--- config.mk ---
export PLATFORM = asap7
export DESIGN_NAME = hazard_unit
export DESIGN_NICKNAME = d
export VERILOG_FILES = /design/src/rtl/hazard_unit.sv
export SDC_FILE = /design/constraint.sdc
export NUM_CORES = 1
export LEC_CHECK = 0
export BUFFER_PORTS_ARGS = -buffer_cell BUFx2_ASAP7_75t_R
export CORE_MARGIN = 0.75
export CORE_UTILIZATION = 40
export CORNER = BC
export DETAILED_ROUTE_END_ITERATION = 6
export HOLD_SLACK_MARGIN = 8.0
export PLACE_DENSITY = 0.66
export SYNTH_ARGS = -nofsm -noshare
export SYNTH_HDL_FRONTEND = slang
export SYNTH_SLANG_ARGS = --single-unit
--- constraint.sdc ---
# times in ps, capacitances in fF
create_clock -name clk -period 250 [get_ports clk]
set_clock_uncertainty 10 [all_clocks]
set_input_delay 50 -clock clk [delete_from_list [all_inputs] [get_ports clk]]
set_output_delay 50 -clock clk [all_outputs]
set_load 3 [all_outputs]
--- src/rtl/hazard_unit.sv ---
// Interlock and flush controller for a non-forwarding 5-stage RV32I pipeline.
// Optional performance counters are enabled with `define HAZARD_PERF_CNT_EN.
module hazard_unit #(
  parameter bit RF_WB_BYPASS = 1'b1
) (
  input  logic       clk,
  input  logic       rst,
  input  logic       id_vld,
  input  logic [4:0] id_rs1,
  input  logic [4:0] id_rs2,
  input  logic       id_rs1_use,
  input  logic       id_rs2_use,
  input  logic [4:0] id_rd,
  input  logic       id_rd_wren,
  input  logic       ex_br_taken,
  output logic       pc_en,
  output logic       ifid_en,
  output logic       ifid_flush,
  output logic       idex_flush,
  output logic       stall
`ifdef HAZARD_PERF_CNT_EN
  ,
  output logic [31:0] stall_cnt,
  output logic [31:0] flush_cnt
`endif
);

  localparam bit CHECK_WB = !RF_WB_BYPASS;

  logic       sb_ex_vld, sb_mem_vld, sb_wb_vld;
  logic [4:0] sb_ex_rd, sb_mem_rd, sb_wb_rd;
  logic       rs1_hit, rs2_hit, hazard, issue;

  function automatic logic src_hit(input logic used, input logic [4:0] rs,
                                   input logic vld, input logic [4:0] rd);
    return used & vld & (rs == rd);
  endfunction

  always_comb begin
    rs1_hit = src_hit(id_rs1_use, id_rs1, sb_ex_vld, sb_ex_rd)
            | src_hit(id_rs1_use, id_rs1, sb_mem_vld, sb_mem_rd)
            | (CHECK_WB & src_hit(id_rs1_use, id_rs1, sb_wb_vld, sb_wb_rd));
    rs2_hit = src_hit(id_rs2_use, id_rs2, sb_ex_vld, sb_ex_rd)
            | src_hit(id_rs2_use, id_rs2, sb_mem_vld, sb_mem_rd)
            | (CHECK_WB & src_hit(id_rs2_use, id_rs2, sb_wb_vld, sb_wb_rd));
    hazard     = rs1_hit | rs2_hit;
    // A redirect squashes the ID instruction, so it must not also stall.
    stall      = id_vld & hazard & ~ex_br_taken;
    issue      = id_vld & ~stall & ~ex_br_taken;
    pc_en      = ~stall;
    ifid_en    = ~stall;
    ifid_flush = ex_br_taken;
    idex_flush = stall | ex_br_taken;
  end

  always_ff @(posedge clk or posedge rst) begin
    if (rst) begin
      sb_ex_vld  <= 1'b0;
      sb_ex_rd   <= '0;
      sb_mem_vld <= 1'b0;
      sb_mem_rd  <= '0;
      sb_wb_vld  <= 1'b0;
      sb_wb_rd   <= '0;
    end else begin
      sb_wb_vld  <= sb_mem_vld;
      sb_wb_rd   <= sb_mem_rd;
      sb_mem_vld <= sb_ex_vld;
      sb_mem_rd  <= sb_ex_rd;
      if (issue) begin
        sb_ex_vld <= id_rd_wren & (id_rd != 5'd0);
        sb_ex_rd  <= id_rd;
      end else begin
        sb_ex_vld <= 1'b0;
        sb_ex_rd  <= '0;
      end
    end
  end

`ifdef HAZARD_PERF_CNT_EN
  always_ff @(posedge clk or posedge rst) begin
    if (rst) begin
      stall_cnt <= '0;
      flush_cnt <= '0;
    end else begin
      if (stall)       stall_cnt <= stall_cnt + 32'd1;
      if (ex_br_taken) flush_cnt <= flush_cnt + 32'd1;
    end
  end
`endif

endmodule

# [After elaboration in Yosys (flattened, before gate mapping)]
# Index checks and enable logic that the tools add are counted.
[op_classes] n_reduce_logical=1 bitwise_logic=19 n_mux=2 n_eq_ne=4
[op_table] cell="$eq A5 B5 Y1" count=4
[op_table] cell="$and A1 B1 Y1" count=13
[op_table] cell="$mux W5" count=1
[op_table] cell="$reduce_bool A5 Y1" count=1
[op_table] cell="$or A1 B1 Y1" count=4
[op_table] cell="$not A1 Y1" count=2
[op_table] cell="$mux W1" count=1
[word_totals] word_cells=30 input_bits=22 regBits=12 output_inout_bits=5

# [Logic depth before layout (Yosys ltp)]
[logic_depth] depth_word=10 ltp_mapped=6 ltp_nobuf=5

# [Worst setup path before layout]
# Ideal clock, no wire load.
[synth_path] path_type="register to output" start="register sb_mem_rd[2]" end="output pc_en" required_time_ps=190.0 n_path_buf=1 slack_ps=15.5 path_stages_with_launch=7 t_arrival_ps=174.5 path_cell_list="DFFASRHQNx1 -> XNOR2x1 -> OR4x1 -> OR4x1 -> NAND3x1 -> NAND2x1 -> BUFx2"
[synth_via] elab_chain_cells=7 word_cells_on_any_way=10 cone_classes="eq/ne: 2; bitwise: 8"
[synth_lines] item="start: declaration" line="31" text="logic [4:0] sb_ex_rd, sb_mem_rd, sb_wb_rd;"
[synth_lines] item="start signal: assignment" line="68" text="sb_mem_rd <= sb_ex_rd;"
[synth_lines] item="$eq A5 B5 Y1" line="36" text="return used & vld & (rs == rd);"
[synth_lines] item="$and A1 B1 Y1" line="36"
[synth_lines] item="$or A1 B1 Y1 (on tied branches)" line="41, 44"
[synth_lines] item="$or A1 B1 Y1 (*)" line="46" text="hazard = rs1_hit | rs2_hit;"
[synth_lines] item="$and A1 B1 Y1 (*) (2 in a row)" line="48" text="stall = id_vld & hazard & ~ex_br_taken;"
[synth_lines] item="$not A1 Y1 (*)"
[synth_lines] item="end: declaration" line="16" text="output logic pc_en,"
# Every way passes the cells marked *; elsewhere a longest branch is shown, timed or not.

# [Worst setup path in the final report]
[layout_path] start="register sb_mem_rd[3]" end="output idex_flush"
[layout_via] elab_chain_cells=7 word_cells_on_any_way=10 cone_classes="eq/ne: 2; bitwise: 8"
[layout_lines] item="$eq A5 B5 Y1" line="36"
[layout_lines] item="$and A1 B1 Y1" line="36"
[layout_lines] item="$or A1 B1 Y1 (on tied branches)" line="41, 44"
[layout_lines] item="$or A1 B1 Y1 (*)" line="46"
[layout_lines] item="$and A1 B1 Y1 (*) (2 in a row)" line="48"
[layout_lines] item="$or A1 B1 Y1 (*)" line="53" text="idex_flush = stall | ex_br_taken;"
[layout_lines] item="end: declaration" line="19" text="output logic idex_flush,"
# Marks and branches as above.

==> flow_summary.ini <==
[routing]
viasPerCell = 4.723
num_vias = 699
drc = 0
avgRoutedWirePerCell_um = 1.128
drtIter0Drc = 5
dr.pass1.iters = 2
wl_m4_um = 17
wl_um = 167
wl_m3_um = 87
wl_m2_um = 58
detail-route-antenna-nets = 0

[finish]
num-fill-cells = 157
synthToLayoutAreaGrowth_pct = 36.12
diodes = 0
nNetsFinal = 134
design_area_um2 = 14.73
drive_above_1_share_pct = 50.00
post-route-util_pct = 55.37
finalNonFillerCells = 148

[global_route]
grt_pass1_wl_um = 291
grt_use_total_pct = 5.251
gr-total-overflow = 0
grt_pass1_vias = 773
grt_max_degree = 13

[place]
dpl-instance-area_um2 = 14.24
dpl.hpwl_um = 155.8
port_buffers = 26
gp_congestion = 0.4610
place_inst = 144

[synth]
syn_avg_cell_area_um2 = 0.1545
synthCells = 70
netlist_area_um2 = 10.82
ys_seq_area_share_pct = 42.05
yosysWarnings = 1
yosysUniqueCellTypes = 21
ys_seq_elements = 12

[flow_run]
cap_violations = 0

[critical_path]
timing.critical_path.from = sb_mem_rd[3]
cp-end-kind = output pin
crit_type = reg2out
worstReg2RegEnd = sb_ex_vld
worst_setup_path_start_kind = flop
r2r_slack_ps = 65
required_ps = 190
crit_path_max_fanout = 3
rr_startpoint = sb_mem_rd[2]
ff2ff_path_depth = 6
cp.arrival_ps = 202

[hold_path]
hp-class = in2reg
hold_path_startpoint = id_rd_wren
holdPathStages = 2
min_to = sb_ex_vld

[outcome]
outcome = complete, but fails checks
violations = negative setup slack

[floorplanning]
die_x_um = 6.700
boundaryPins = 27
core_um2 = 26.59
rows = 19
die-area_um2 = 44.89
initial_core_util_pct = 40.68
die_y_um = 6.700

[sta]
finalSetupViolations = 4
tightest_slew_ps = 69.83
rsz0062_at_grt = yes
finalHoldViolations = 0
relSlewSlack_pct = 78.18
clock.fmax_mhz = 3816
timing.final.crit_share_pct = 104.8
period_needed_ps = 262.1
setup_ws_ps = -12.05
drv_slew = 0

[clock_network]
htreeDepth = 1
ctsLongestPathBuffers = 2
cts_tree = built
cts_sinks = 12
cts_buffers = 3
cts.clk_slew.worst_paths_ps = 14
cts_root_buffer = BUFx2
cts_hold_buf = 0
clkLatencyLatePin_ps = 29

[pwr]
leakage_uw = 0.008037
irDropWorstVdd_mv = 2.912
power_density_mw_per_mm2 = 8658
-- cells in the mapped netlist --
cell,count,area (um^2)
NAND2x1,2,0.1750
NAND3x1,1,0.1604
AND2x2,8,0.6998
OR3x1,2,0.1750
INVx1,10,0.4374
DFFASRHQNx1,12,4.549
XNOR2x2,3,0.4811
AO21x2,1,0.1021
XNOR2x1,6,1.050
OR4x1,3,0.3062
AOI22x1,1,0.1458
AND4x2,1,0.1166
NOR2x1,1,0.08748
AND3x1,1,0.08748
BUFx2,2,0.1458
TIEHIx1,1,0.04374
AND3x2,1,0.1021
XOR2x2,9,1.443
AND4x1,3,0.3062
OR5x1,1,0.1166
OR2x2,1,0.08748
-- what timing repair did --
| action | CTS | global route |
|---|---|---|
| pin swaps | 5 | 3 |
| setup buffers | 1 | 0 |
| resized for setup | 6 | 0 |
| endpoints found under the setup margin | 4 | 4 |
-- worst max path at each step --
| stage | endpoint | slack, ps | depth (start not counted) |
|---|---|---|---|
| after global placement | idex_flush | 2 | 7 |
| after detailed placement | idex_flush | 2 | 7 |
| after floorplan | pc_en | 15 | 6 |
| after CTS | idex_flush | -15 | 6 |
| after global routing | idex_flush | -19 | 6 |
| final | idex_flush | -12 | 6 |
-- sequential cells by signal (all words and copies together), names as in the netlist --
name / count
sb_ex_vld: 1
sb_mem_vld: 1
sb_mem_rd: 5
sb_ex_rd: 5
-- placed cells by master (no fill, tap or decap) --
cell type and n:
XOR2x2 9, OR2x2 1, NOR2x1 1, AND2x2 8
OR5x1 1, INVx1 10, XNOR2x2 3, XNOR2x1 6
NAND2x1 2, BUFx2 25, OR3x1 2, BUFx3 4
DFFASRHQNx1 12, BUFx6f 2, OR4x1 3, AO21x2 1
AND4x2 1, AND4x1 3, TIEHIx1 12, AOI22x1 1
AND3x2 1, AND3x1 1, NAND3x1 1
-- routing by layer --
metal / track usage [%] / vias to the layer above / share of wire [%]
M6: 0 / 0 / 0
M1: - / 280 / -
M7: 0 / - / 0
M3: 11.75 / 41 / 52
M2: 10.13 / 362 / 35
M5: 1.420 / 0 / 2.4
M4: 2.250 / 16 / 10
-- layout make-up --
type	count	area [um^2]	share of cell area, %
multi-input cells	45	5.642	38.32
flip-flops and latches	12	4.549	30.89
repair buffers	28	2.245	15.25
well taps	38	1.108	7.525
tie cells	12	0.5249	3.564
inverters	10	0.4374	2.970
clock buffers	3	0.2187	1.485
-- cell families after synthesis --
logic type | after synthesis | synth area share [%]
XOR/XNOR | 18 | 27.49
buffers and inverters | 12 | 5.391
other | 1 | 0.4043
flip-flops | 12 | 42.05
AO/OA/AOI/OAI | 2 | 2.291
AND/OR/NAND/NOR | 25 | 22.37
-- critical path: stages (launching register included) --
cell and delay [ps]:
DFFASRHQNx1 49, XNOR2x2 28, OR4x1 23, OR3x1 24
NAND3x1 17, AO21x2 18, BUFx6f 12
-- power breakdown --
group	switching (uW)	total [uW]	internal [uW]
Clock	20.0	36.2	16.2
Combinational	15.5	39.4	23.8
Sequential	3.15	51.9	48.7
Total	38.7	127	88.8
-- metrics by stage --
stage,TNS [ps],total power [uW],setup slack [ps],hold slack (ps)
floorplan,0,78.18,15.46,23.52
global placement,0,91.31,2.196,24.59
detailed placement,0,91.62,2.005,25.81
CTS,-53.57,128.6,-14.76,19.60
global route,-72.30,132.9,-19.37,18.47
finish,-41.64,127.5,-12.05,19.91
Power figures use the tool's default switching activity.
